<file path="src/rtl/snake_dir_input.sv">
// Button front end for the snake game: synchronises and debounces four raw
// push-buttons, detects presses, filters out 180-degree reversals and turns
// accepted presses into one-hot direction pulses. It also tracks the heading.
//
// state | meaning
// IDLE  | no pulse driven; an accepted press or a pending request starts one
// PULSE | one-hot output held for HOLD_CYCLES; newer accepted presses queue in pending
module snake_dir_input #(
  parameter int         DEBOUNCE_CYCLES = 500000,
  parameter int         HOLD_CYCLES     = 1,
  parameter logic [1:0] INIT_DIR        = 2'd3
) (
  input  logic       clk,
  input  logic       reset,
  input  logic       btn_up,
  input  logic       btn_down,
  input  logic       btn_left,
  input  logic       btn_right,
  input  logic       game_over,
  output logic       up,
  output logic       down,
  output logic       left,
  output logic       right,
  output logic [1:0] heading,
  output logic       busy
);

  localparam int CW = $clog2(DEBOUNCE_CYCLES + 1);
  localparam logic [CW-1:0] CNT_TC = CW'(DEBOUNCE_CYCLES - 1);
  localparam int HW = (HOLD_CYCLES > 1) ? $clog2(HOLD_CYCLES) : 1;
  localparam logic [HW-1:0] HOLD_TC = HW'(HOLD_CYCLES - 1);

  typedef enum logic {IDLE, PULSE} state_t;

  // Bit index equals the direction code: 0=UP 1=DOWN 2=LEFT 3=RIGHT.
  logic [3:0]    raw;
  logic [3:0]    sync1, sync2;
  logic [3:0]    db, db_q, press;
  logic [CW-1:0] cnt [4];

  state_t        state;
  logic [3:0]    dir_out;
  logic [HW-1:0] hold_cnt;
  logic          pend_valid;
  logic [1:0]    pend_dir;

  logic          req_valid;
  logic [1:0]    req_dir;
  logic          accept;
  logic          issue;
  logic [1:0]    issue_dir;

  assign raw = {btn_right, btn_left, btn_down, btn_up};

  // Two-flop synchroniser per button.
  always_ff @(posedge clk or negedge reset) begin
    if (!reset) begin
      sync1 <= '0;
      sync2 <= '0;
    end else begin
      sync1 <= raw;
      sync2 <= sync1;
    end
  end

  // Debounce: the level follows sync only after DEBOUNCE_CYCLES differing cycles in a row.
  always_ff @(posedge clk or negedge reset) begin
    if (!reset) begin
      db <= '0;
      for (int i = 0; i < 4; i++) cnt[i] <= '0;
    end else begin
      for (int i = 0; i < 4; i++) begin
        if (sync2[i] == db[i]) begin
          cnt[i] <= '0;
        end else if (cnt[i] == CNT_TC) begin
          db[i]  <= sync2[i];
          cnt[i] <= '0;
        end else begin
          cnt[i] <= cnt[i] + 1'b1;
        end
      end
    end
  end

  // Registered press edges; presses seen while the game is over are discarded for good.
  always_ff @(posedge clk or negedge reset) begin
    if (!reset) begin
      db_q  <= '0;
      press <= '0;
    end else begin
      db_q  <= db;
      press <= db & ~db_q & {4{~game_over}};
    end
  end

  // Priority pick among simultaneous presses and reversal filtering against the heading.
  always_comb begin
    req_valid = |press;
    if (press[0])      req_dir = 2'd0;
    else if (press[1]) req_dir = 2'd1;
    else if (press[2]) req_dir = 2'd2;
    else               req_dir = 2'd3;
    // Same axis means either the current heading or its reversal.
    accept    = req_valid && !game_over && (req_dir[1] != heading[1]);
    issue     = accept || pend_valid;
    issue_dir = accept ? req_dir : pend_dir;
  end

  // Pulse sequencer with heading tracking and a one-deep pending slot.
  always_ff @(posedge clk or negedge reset) begin
    if (!reset) begin
      state      <= IDLE;
      dir_out    <= '0;
      busy       <= 1'b0;
      heading    <= INIT_DIR;
      hold_cnt   <= '0;
      pend_valid <= 1'b0;
      pend_dir   <= '0;
    end else if (game_over) begin
      state      <= IDLE;
      dir_out    <= '0;
      busy       <= 1'b0;
      hold_cnt   <= '0;
      pend_valid <= 1'b0;
    end else begin
      case (state)
        IDLE: begin
          if (issue) begin
            state      <= PULSE;
            heading    <= issue_dir;
            dir_out    <= 4'b0001 << issue_dir;
            busy       <= 1'b1;
            hold_cnt   <= '0;
            pend_valid <= 1'b0;
          end
        end
        PULSE: begin
          if (accept) begin
            pend_valid <= 1'b1;
            pend_dir   <= req_dir;
          end
          if (hold_cnt == HOLD_TC) begin
            state   <= IDLE;
            dir_out <= '0;
            busy    <= 1'b0;
          end else begin
            hold_cnt <= hold_cnt + 1'b1;
          end
        end
        default: state <= IDLE;
      endcase
    end
  end

  assign up    = dir_out[0];
  assign down  = dir_out[1];
  assign left  = dir_out[2];
  assign right = dir_out[3];

endmodule

</file>
<file path="config.mk">
export PLATFORM = ihp-sg13g2
export DESIGN_NAME = snake_dir_input
export DESIGN_NICKNAME = d
export VERILOG_FILES = /design/src/rtl/snake_dir_input.sv
export SDC_FILE = /design/constraint.sdc
export NUM_CORES = 1
export LEC_CHECK = 0
export ABC_AREA = 1
export BUFFER_PORTS_ARGS = -buffer_cell sg13g2_buf_2
export CAP_MARGIN = 5
export CORE_MARGIN = 35
export CORE_UTILIZATION = 31
export DETAILED_ROUTE_END_ITERATION = 10
export PLACE_DENSITY_LB_ADDON = 0.12
export SYNTH_ARGS = -nofsm -noshare
export SYNTH_HDL_FRONTEND = slang
export SYNTH_SLANG_ARGS = --single-unit
</file>
<file path="constraint.sdc">
create_clock -name clk -period 1.8 [get_ports clk]
set_clock_uncertainty 0.2 [all_clocks]
set_input_delay 0.09 -clock clk [delete_from_list [all_inputs] [get_ports clk]]
set_output_delay 0.09 -clock clk [all_outputs]
set_load 0.02 [all_outputs]
</file>
==> impl_metrics.yaml, run 1 <==
run_status:
  status: "finished with violations"
  failed_checks: "negative hold slack, max-fanout violations"
detailed_routing:
  vias: 3411
  ant_nets: 0
  wire_per_inst_um: 20.3
  first_pass_iters: 4
  drt_wl_total_um: 12200
  drcViolationCount: 0
  routed_via_density: 5.67
  drt_iter0_drc: 81
clock_tree:
  clk_path_buf_depth: 2
  cts_tree: "done"
  clk_root_buffer_cell: "buf_8"
  cts.clk_slew.worst_paths_ns: 0.03
  cts_num_sinks: 107
  htreeDepth: 4
  insertion_delay_ns: 0.30
  numCtsBuffers: 17
power:
  intPower_mw: 4.77
  swShare_pct: 15.5
  pwr-share-seq_pct: 59.7
  clock_power_share_pct: 35.6
  p_leak_nw: 1060
  p_comb_share_pct: 4.7
  power.switching_mw: 0.873
  peakVddDrop_uv: 6640
  p_per_area_mw_per_mm2: 563
  finalPower_mw: 5.65
global_route:
  grt_first_pass_wirelength_um: 20000
  grt_pass1_vias: 3484
  overflow: 0
  grt.total_usage_pct: 3.06
  grt_max_degree: 17
  antenna_found_initial: 0
critical_path:
  worstPathMaxFanout: 4
  cp-start-kind: "flop"
  crit_arrival_ns: 1.68
  crit_type: "reg -> reg"
  crit_path_end_kind: "flop"
  worstPathRequired_ns: 1.76
synthesis:
  netlist_area_mm2: 0.00846
  yosysSeqAreaShare_pct: 61.9
  synth.largest_area_cell: "dfrbpq_1"
  synth_commonest_cells: "dfrbpq_1 (107), nor2_1 (88), inv_1 (82)"
  ys_warn_count: 1
  ys_types: 23
  synth_nets: 503
  syn_inst: 496
  ys_ff_latch: 107
  syn_avg_cell_area_um2: 17.1
  ys.flop_type: "dfrbpq_1"
  synth_most_common_cell: "dfrbpq_1"
  yosysTopAreaCellShare_pct: 61.9
  ys_top_cells_by_area: "dfrbpq_1 (62%), nor2_1 (7.5%), nor3_1 (7.5%)"
floorplanning:
  die_height_um: 235
  core.rowCount: 42
  ioPinCount: 14
  core_mm2: 0.0262
  start_util_pct: 32.3
  dieWidth_um: 235
  die_area_mm2: 0.0553
  taps: 0
finish:
  diodes: 0
  final_area_mm2: 0.0100
  regArea_mm2: 0.00526
  drive_gt1_share_pct: 13.0
  fillCellCount: 1660
  nNetsFinal: 606
  multi_input_area_mm2: 0.00279
  area_growth_pct: 18.5
job:
  maxCapViolCount: 0
sta:
  drv_fanout: 1
  post-route-min-period_ns: 1.72
  finalHoldWorstSlack_ns: -0.000348
  period_share_pct: 95.4
  finalSetupViolCount: 0
  slew_headroom_pct: 90.3
  drv_slew: 0
  hold_viol_final: 1
  grt_setup_unrepaired: "true"
  fmax_mhz: 583
  worst-slew-pin-transition_ns: 0.243
placement:
  portBuffers: 13
  dp_hpwl_um: 8660
  gpl.final_weighted_congestion: 0.480
  placed_cell_area_mm2: 0.00885
min_path:
  min_path_type: "reg -> reg"
[kinds of logic after synthesis]
family | count (synthesis) | share of synthesized area (%)
compound gates | 22 | 2.40
xor+xnor | 4 | 0.686
flops | 107 | 61.9
simple gates | 273 | 28.5
buf+inv | 86 | 5.62
mux | 4 | 0.857
[path summary, 6_finish.rpt]
path / cells past startpoint / slack (ns) / startpoint / end
setup / recovery: 13 / 0.08 / cnt[0]$_DFF_PN0_ / cnt[15]$_DFF_PN0_
hold / removal: 0 / -0.0003 / sync1[1]$_DFF_PN0_ / sync2[1]$_DFF_PN0_
setup reg to reg: 13 / 0.08 / cnt[0]$_DFF_PN0_ / cnt[15]$_DFF_PN0_
hold reg to reg: 0 / -0.0003 / sync1[1]$_DFF_PN0_ / sync2[1]$_DFF_PN0_
max in group asynchronous: 4 / 0.65 / reset / cnt[25]$_DFF_PN0_
min in group asynchronous: 2 / 0.19 / reset / cnt[12]$_DFF_PN0_
[layout by cell type, fill, tap and decap left out]
| master | instances |
|---|---|
| a21o_1 | 1 |
| a21oi_1 | 12 |
| and2_1 | 1 |
| and3_1 | 2 |
| buf_1 | 62 |
| buf_16 | 16 |
| buf_2 | 16 |
| buf_4 | 1 |
| buf_8 | 1 |
| dfrbpq_1 | 98 |
| dfrbpq_2 | 9 |
| dlygate4sd3_1 | 9 |
| inv_1 | 86 |
| inv_2 | 1 |
| mux2_1 | 4 |
| nand2_1 | 39 |
| nand2_2 | 9 |
| nand2b_1 | 4 |
| nand3_1 | 11 |
| nand4_1 | 10 |
| nor2_1 | 84 |
| nor2_2 | 5 |
| nor2b_1 | 11 |
| nor2b_2 | 6 |
| nor3_1 | 68 |
| nor3_2 | 11 |
| nor4_1 | 9 |
| nor4_2 | 3 |
| o21ai_1 | 9 |
| xor2_1 | 4 |
[metrics by stage]
step                instances  setup TNS (ns)  setup WS (ns)  util (%)
floorplan                 496               0          0.152         -
global placement          545               0         0.0686      33.8
detailed placement        545        -0.00121       -0.00121      33.8
CTS                       579               0         0.0195      37.4
global route              602          -0.278        -0.0521      38.3
finish                    602               0         0.0835      38.3
[layout make-up]
| cell class | count | share of cell area [%] |
|---|---|---|
| Inverter | 82 | 4.47 |
| Timing Repair Buffer | 88 | 7.54 |
| Clock inverter | 5 | 0.271 |
| Clock buffer | 17 | 7.47 |
| Sequential cell | 107 | 52.4 |
| Multi-Input combinational cell | 303 | 27.8 |
[timing repair]
item	4_1_cts	5_1_grt
endpoints found under the setup margin	2	16
hold endpoints to repair	29	0
resized for setup	0	21
hold buffers	9	0
setup buffers	3	23
pin swaps	1	17
[registers in the layout, indices dropped and copies added, names as in the netlist]
register,cells
db,4
heading,2
cnt,76
sync2,4
pend_valid,1
sync1,4
busy,1
dir_out,4
pend_dir,2
state,1
press,4
db_q,4
[per-layer routing]
layer	part of all wire, %	wire length [um]	track usage [%]	up-vias
Metal1	-	-	-	1900
Metal2	53	6420	6.85	1497
Metal3	47	5720	5.51	14
Metal4	0.41	50	0	0
Metal5	0	0	0	-
[worst max-delay path, cell delays in order, from the launching register on]
cell and delay (ns):
dfrbpq_2 0.20, nand3_1 0.12, nor2b_2 0.09, nand2_2 0.06, nor2b_2 0.07, nand2_2 0.06, nor3_2 0.13, nand2_2 0.08
nor4_2 0.16, nand2_2 0.11, nor2_2 0.10, buf_1 0.11, nor2_2 0.04, nor3_2 0.06
[power groups by stage]
stage / clock network (mW) / logic, mW / registers (mW)
floorplan: 0 / 0.121 / 3.41
global placement: 0 / 0.255 / 3.39
detailed placement: 0 / 0.256 / 3.40
CTS: 2.07 / 0.271 / 3.37
global route: 2.16 / 0.308 / 3.38
finish: 2.01 / 0.266 / 3.37
Note: power is estimated with default switching activity, not from simulation.
==> run 2, diff against run 1 <==
--- a/config.mk
+++ b/config.mk
@@ -5,7 +5,6 @@
 export SDC_FILE = /design/constraint.sdc
 export NUM_CORES = 1
 export LEC_CHECK = 0
-export ABC_AREA = 1
 export BUFFER_PORTS_ARGS = -buffer_cell sg13g2_buf_2
 export CAP_MARGIN = 5
 export CORE_MARGIN = 35
==> run 2 against run 1 <==
Effect of this change: the flow finishes with violations (max-fanout violations); clock-buffer cell count is the same; sequential power shrank 3%; setup slack better by 0.19 ns; synthesized cell count fell by 5.0%; via count decreased by 8.8%; non-clock buffer count decreased by 38; combinational power decreased by 61%; area after synthesis rose by 5.3%; critical path depth shrank 8; cell area shrank 1.3%; global-route usage decreased by 0.078 points; core utilization fell by 3.1 points; largest cell class unchanged.
==> impl_metrics.yaml, run 2 <==
detailed_routing:
  ant_nets: 0
  routed_via_density: 5.97
  drcViolationCount: 0
  first_pass_iters: 4
  drt_wl_total_um: 12100
  vias: 3112
  drt_iter0_drc: 70
  wire_per_inst_um: 23.2
power:
  intPower_mw: 4.63
  clock_power_share_pct: 37.4
  peakVddDrop_uv: 3640
  p_per_area_mw_per_mm2: 544
  swShare_pct: 14.1
  power.switching_mw: 0.757
  pwr-share-seq_pct: 60.7
  p_comb_share_pct: 1.9
  p_leak_nw: 1190
global_route:
  overflow: 0
  antenna_found_initial: 0
  grt_max_degree: 17
  grtUsagemetal2_pct: 6.68
  metal3_usage_pct: 5.36
  grt.busiest_layer: "Metal2"
  grt_use_metal4_pct: 0
  grt.total_usage_pct: 2.98
  grt_pass1_vias: 3354
  grt_first_pass_wirelength_um: 20200
synthesis:
  ys_top_cells_by_area: "dfrbpq_1 (59%), nor2_1 (7.1%), xnor2_1 (6.2%)"
  synth-xor-area-share_pct: 12.4
  yosysSeqAreaShare_pct: 58.8
  synth_commonest_cells: "dfrbpq_1 (107), nor2_1 (87), xnor2_1 (38), xor2_1 (38), nand2_1 (29)"
  synth.largest_area_cell: "dfrbpq_1"
  syn_inst: 471
  ys_warn_count: 1
  synth_nets: 478
  syn_avg_cell_area_um2: 18.9
  muxShareOfSynthArea_pct: 0.611
  yosysTopAreaCellShare_pct: 58.8
  ys.flop_type: "dfrbpq_1"
  ys_types: 29
  synth_comb_area_leader: "simple AND/OR/NAND/NOR gates"
  synth_compound_area_share_pct: 1.55
  synth-simple-area-share_pct: 22.2
  ys_ff_latch: 107
  netlist_area_mm2: 0.00891
  synth_most_common_cell: "dfrbpq_1"
sta:
  finalSetupViolCount: 0
  finalHoldWorstSlack_ns: 0.0244
  grt_setup_unrepaired: "false"
  period_share_pct: 84.7
  slew_headroom_pct: 87.5
  drv_slew: 0
  fmax_mhz: 656
  hold_viol_final: 0
  post-route-min-period_ns: 1.53
  fin_setup_tns_ns: 0
  worst-slew-pin-transition_ns: 0.313
  drv_fanout: 1
finish:
  regMostFlops: "cnt"
  drive_gt1_share_pct: 8.06
  post-route-util_pct: 35.1
  final_common_cell: "dfrbpq_1"
  diodes: 0
  final_area_mm2: 0.00990
  nNetsFinal: 525
  largest_reg_flops: 76
  final_cell_mix: "dfrbpq_1 (107), nor2_1 (87), xnor2_1 (38), xor2_1 (38), nand2_1 (29)"
  area_growth_pct: 11.1
critical_path:
  worstPathRequired_ns: 1.78
  r2r_start: "cnt[38]$_DFF_PN0_"
  rr_endpoint: "cnt[51]$_DFF_PN0_"
  crit_path_end_kind: "flop"
  cpMaxStageDelayCell: "nand4_1"
  r2r_setup_slack_ns: 0.27
  crit_arrival_ns: 1.51
  worstSetupPathDepth: 5
  slowest_delay_ns: 0.31
  crit_chain: "nand4_1, nor2_1, nand4_1, nand2b_1, nor2_1"
  worstPathMaxFanout: 7
  critPathTopFamily: "simple AND/OR/NAND/NOR gates"
  r2r_cells: 5
  cp-start-kind: "flop"
  crit_type: "reg -> reg"
  startpoint: "cnt[38]$_DFF_PN0_"
  cp.buffers_inverters: 0
clock_tree:
  clk_root_buffer_cell: "buf_8"
  cts_tree: "done"
  insertion_delay_ns: 0.30
  clk_path_buf_depth: 2
  htreeDepth: 4
  numCtsBuffers: 17
  cts_num_sinks: 107
  cts.clk_slew.worst_paths_ns: 0.03
  cts.repair.resized: 0
run_status:
  failed_checks: "max-fanout violations"
  status: "finished with violations"
min_path:
  min_path_type: "reg -> reg"
  hold_path_startpoint: "sync1[2]$_DFF_PN0_"
  hold_end: "sync2[2]$_DFF_PN0_"
  whs_path_depth: 0
floorplanning:
  dieWidth_um: 240
  core_mm2: 0.0282
  start_util_pct: 31.6
  ioPinCount: 14
  taps: 0
  core.rowCount: 44
  die_height_um: 240
  die_area_mm2: 0.0574
placement:
  dp_hpwl_um: 8940
  portBuffers: 13
  placed_cell_area_mm2: 0.00898
  gpl.final_weighted_congestion: 0.467
job:
  maxCapViolCount: 0
## run 2: cell count changes after synthesis, sizes merged, moves of 18 or more
cell	previous run	this run
xor2	4	38
buf	4	22
xnor2	0	38
nand2	48	29
inv	82	24
nor3	79	12
## run 2: stage by stage
stage | cells | power, mW | setup WS (ns)
2_1_floorplan | 471 | 3.34 | 0.519
3_5_place_dp | 490 | 3.39 | 0.235
5_1_grt | 521 | 5.54 | 0.122
4_1_cts | 521 | 5.45 | 0.201
3_3_place_gp | 490 | 3.39 | 0.290
6_report | 521 | 5.38 | 0.275
## run 2: area by class of cell
class	instances	area (um^2)
inverter	24	132
fill	1779	18300
multi-input combinational	318	3280
sequential	107	5240
timing repair buffer	50	475
clock inverter	5	27.2
clock buffer	17	749
## run 2: timing repair
item                                   in CTS  in global routing
endpoints found under the hold margin      29                  0
hold buffers                                9                  0
setup buffers                               0                  0
## run 2: worst max-delay path by stage
| stage | slack, ns | end |
|---|---|---|
| after global routing | 0.12 | cnt[56]$_DFF_PN0_ |
| after detailed placement | 0.23 | cnt[43]$_DFF_PN0_ |
| after global placement | 0.29 | cnt[55]$_DFF_PN0_ |
| final | 0.27 | cnt[51]$_DFF_PN0_ |
| after CTS | 0.20 | cnt[51]$_DFF_PN0_ |
| after floorplan | 0.52 | cnt[18]$_DFF_PN0_ |
## run 2: kinds of logic after synthesis
kind of cell / count (synthesis)
compound gates: 15
xor+xnor: 76
buf+inv: 46
flops: 107
mux: 3
simple gates: 224
## run 2: power groups by stage
stage	combinational (mW)	clock [mW]	sequential [mW]
after CTS	0.107	2.07	3.26
after global placement	0.0947	0	3.29
after detailed placement	0.0949	0	3.30
final	0.103	2.01	3.27
after global routing	0.117	2.16	3.27
after floorplan	0.0510	0	3.29
## run 2: routing by layer
metal,up-vias,wire (um)
Metal5,-,0
Metal4,0,60
Metal3,10,5810
Metal1,1728,-
Metal2,1374,6210
## run 2: worst register-to-register path: cells and delay by family, from the launching register on
family / cells / stage delay, ns
AND/OR/NAND/NOR: 5 / 0.99
flip-flops: 1 / 0.22
==> run 3, diff against run 2 <==
==> constraint.sdc (replaced) <==
create_clock -name clk -period 1.6 [get_ports clk]
set_clock_uncertainty 0.2 [all_clocks]
set_input_delay 0.08 -clock clk [delete_from_list [all_inputs] [get_ports clk]]
set_output_delay 0.08 -clock clk [all_outputs]
set_load 0.02 [all_outputs]
==> run 3 against run 2 <==
Effect of this change: the flow still finishes with violations (max-fanout violations); critical path depth stayed put; first-iteration DRC count up 19%; core utilization up 0.25 points; combinational power up 16%; sequential power grew 12%; flip-flop and latch count unchanged; final cell count up 1.5%; cell area grew 0.71%; clock-buffer cell count did not move; sequential share of layout area is 0.38 points lower; hold slack got worse by 0.021 ns; critical path type unchanged; largest power group unchanged; highest routed layer unchanged.
==> impl_metrics.yaml, run 3 (synthesis results as in run 2) <==
sta:
  fin_setup_tns_ns: 0
  drv_fanout: 1
  worst-slew-pin-transition_ns: 0.266
  fmax_mhz: 702
  finalHoldWorstSlack_ns: 0.00352
  period_share_pct: 89.0
  slew_headroom_pct: 89.4
  grt_setup_unrepaired: "false"
  post-route-min-period_ns: 1.42
  finalSetupViolCount: 0
  drv_slew: 0
  hold_viol_final: 0
critical_path:
  crit_arrival_ns: 1.40
  worstPathRequired_ns: 1.58
  rr_endpoint: "cnt[37]$_DFF_PN0_"
  crit_type: "reg -> reg"
  r2r_start: "cnt[21]$_DFF_PN0_"
  worstPathMaxFanout: 4
  r2r_setup_slack_ns: 0.18
  startpoint: "cnt[21]$_DFF_PN0_"
  crit_path_end_kind: "flop"
  cp-start-kind: "flop"
  critical_path.endpoint: "cnt[37]$_DFF_PN0_"
  r2r_cells: 5
detailed_routing:
  routed_via_density: 6.00
  ant_nets: 0
  wire_per_inst_um: 23.1
  drcViolationCount: 0
  vias: 3175
  first_pass_iters: 4
  drt_iter0_drc: 83
  drt_wl_total_um: 12200
finish:
  fillCellCount: 1779
  post-route-util_pct: 35.4
  diodes: 0
  multi_input_area_mm2: 0.00328
  final_common_cell: "dfrbpq_1"
  largest_reg_flops: 76
  final_cell_mix: "dfrbpq_1 (107), nor2_1 (87), xnor2_1 (38), xor2_1 (38), buf_1 (32)"
  regArea_mm2: 0.00524
  nNetsFinal: 533
  final_cells: 529
  drive_gt1_share_pct: 8.70
  area_growth_pct: 11.9
  regMostFlops: "cnt"
run_status:
  failed_checks: "max-fanout violations"
  status: "finished with violations"
global_route:
  overflow: 0
  antenna_found_initial: 0
  grt_max_degree: 17
  grt_first_pass_wirelength_um: 20500
  grt_pass1_vias: 3467
  grt.total_usage_pct: 3.01
clock_tree:
  cts_num_sinks: 107
  clk_root_buffer_cell: "buf_8"
  insertion_delay_ns: 0.30
  cts_tree: "done"
  numCtsBuffers: 17
  cts.clk_slew.worst_paths_ns: 0.03
  clk_path_buf_depth: 2
  htreeDepth: 4
placement:
  dp_hpwl_um: 8930
  portBuffers: 13
  gpl.final_weighted_congestion: 0.468
  dp_cells: 496
min_path:
  hold_path_startpoint: "sync1[0]$_DFF_PN0_"
  min_path_type: "reg -> reg"
floorplanning:
  core_mm2: 0.0282
  taps: 0
  die_height_um: 240
  start_util_pct: 31.6
  die_area_mm2: 0.0574
  dieWidth_um: 240
  core.rowCount: 44
  ioPinCount: 14
power:
  finalPower_mw: 6.06
  peakVddDrop_uv: 6350
  p_per_area_mw_per_mm2: 608
  p_leak_nw: 1190
job:
  maxCapViolCount: 0
## run 3: per-layer routing
metal	GRT usage (%)	vias to the layer above	wire length (um)
Metal2	6.85	1414	6470
Metal4	0	0	48
Metal3	5.33	13	5700
Metal5	0	-	0
Metal1	-	1748	-
## run 3: final cells by class
class                      count  area share, %
clock inverter                 5          0.273
inverter                      24           1.33
multi-input combinational    318           32.9
timing repair buffer          58           5.47
clock buffer                  17           7.51
sequential                   107           52.5
## run 3: how the worst min path moves through the flow
| stage | to | slack [ns] | cells past startpoint |
|---|---|---|---|
| 2_1_floorplan | sync1[0]$_DFF_PN0_ | -0.09 | 0 |
| 3_3_place_gp | sync1[0]$_DFF_PN0_ | -0.03 | 1 |
| 3_5_place_dp | sync1[3]$_DFF_PN0_ | -0.03 | 1 |
| 4_1_cts | sync2[0]$_DFF_PN0_ | 0.009 | 0 |
| 5_1_grt | sync2[0]$_DFF_PN0_ | 0.006 | 0 |
| 6_report | sync2[0]$_DFF_PN0_ | 0.004 | 0 |
## run 3: stage by stage
stage / setup slack, ns / area [um^2]
after detailed placement: 0.130 / 9040
after floorplan: 0.319 / 8910
after global routing: 0.0615 / 9980
final: 0.176 / 9980
after global placement: 0.150 / 9040
after CTS: 0.119 / 9950
## run 3: power by group
part	switching (mW)	total [mW]	internal (mW)
combinational	0.0729	0.119	0.0465
sequential	0.0215	3.67	3.65
clock	0.764	2.27	1.51
## run 3: critical path: stages (launching register included)
cell and delay [ns]:
dfrbpq_1 0.21, nand4_1 0.27, nor4_2 0.28, nand4_1 0.17
xor2_1 0.13, nor2_2 0.05
## run 3: what timing repair did
action | CTS | global route
hold buffers | 8 | 0
resized for setup | 0 | 0
endpoints found under the hold margin | 25 | 0
setup buffers | 0 | 3
setup endpoints to repair | 0 | 7
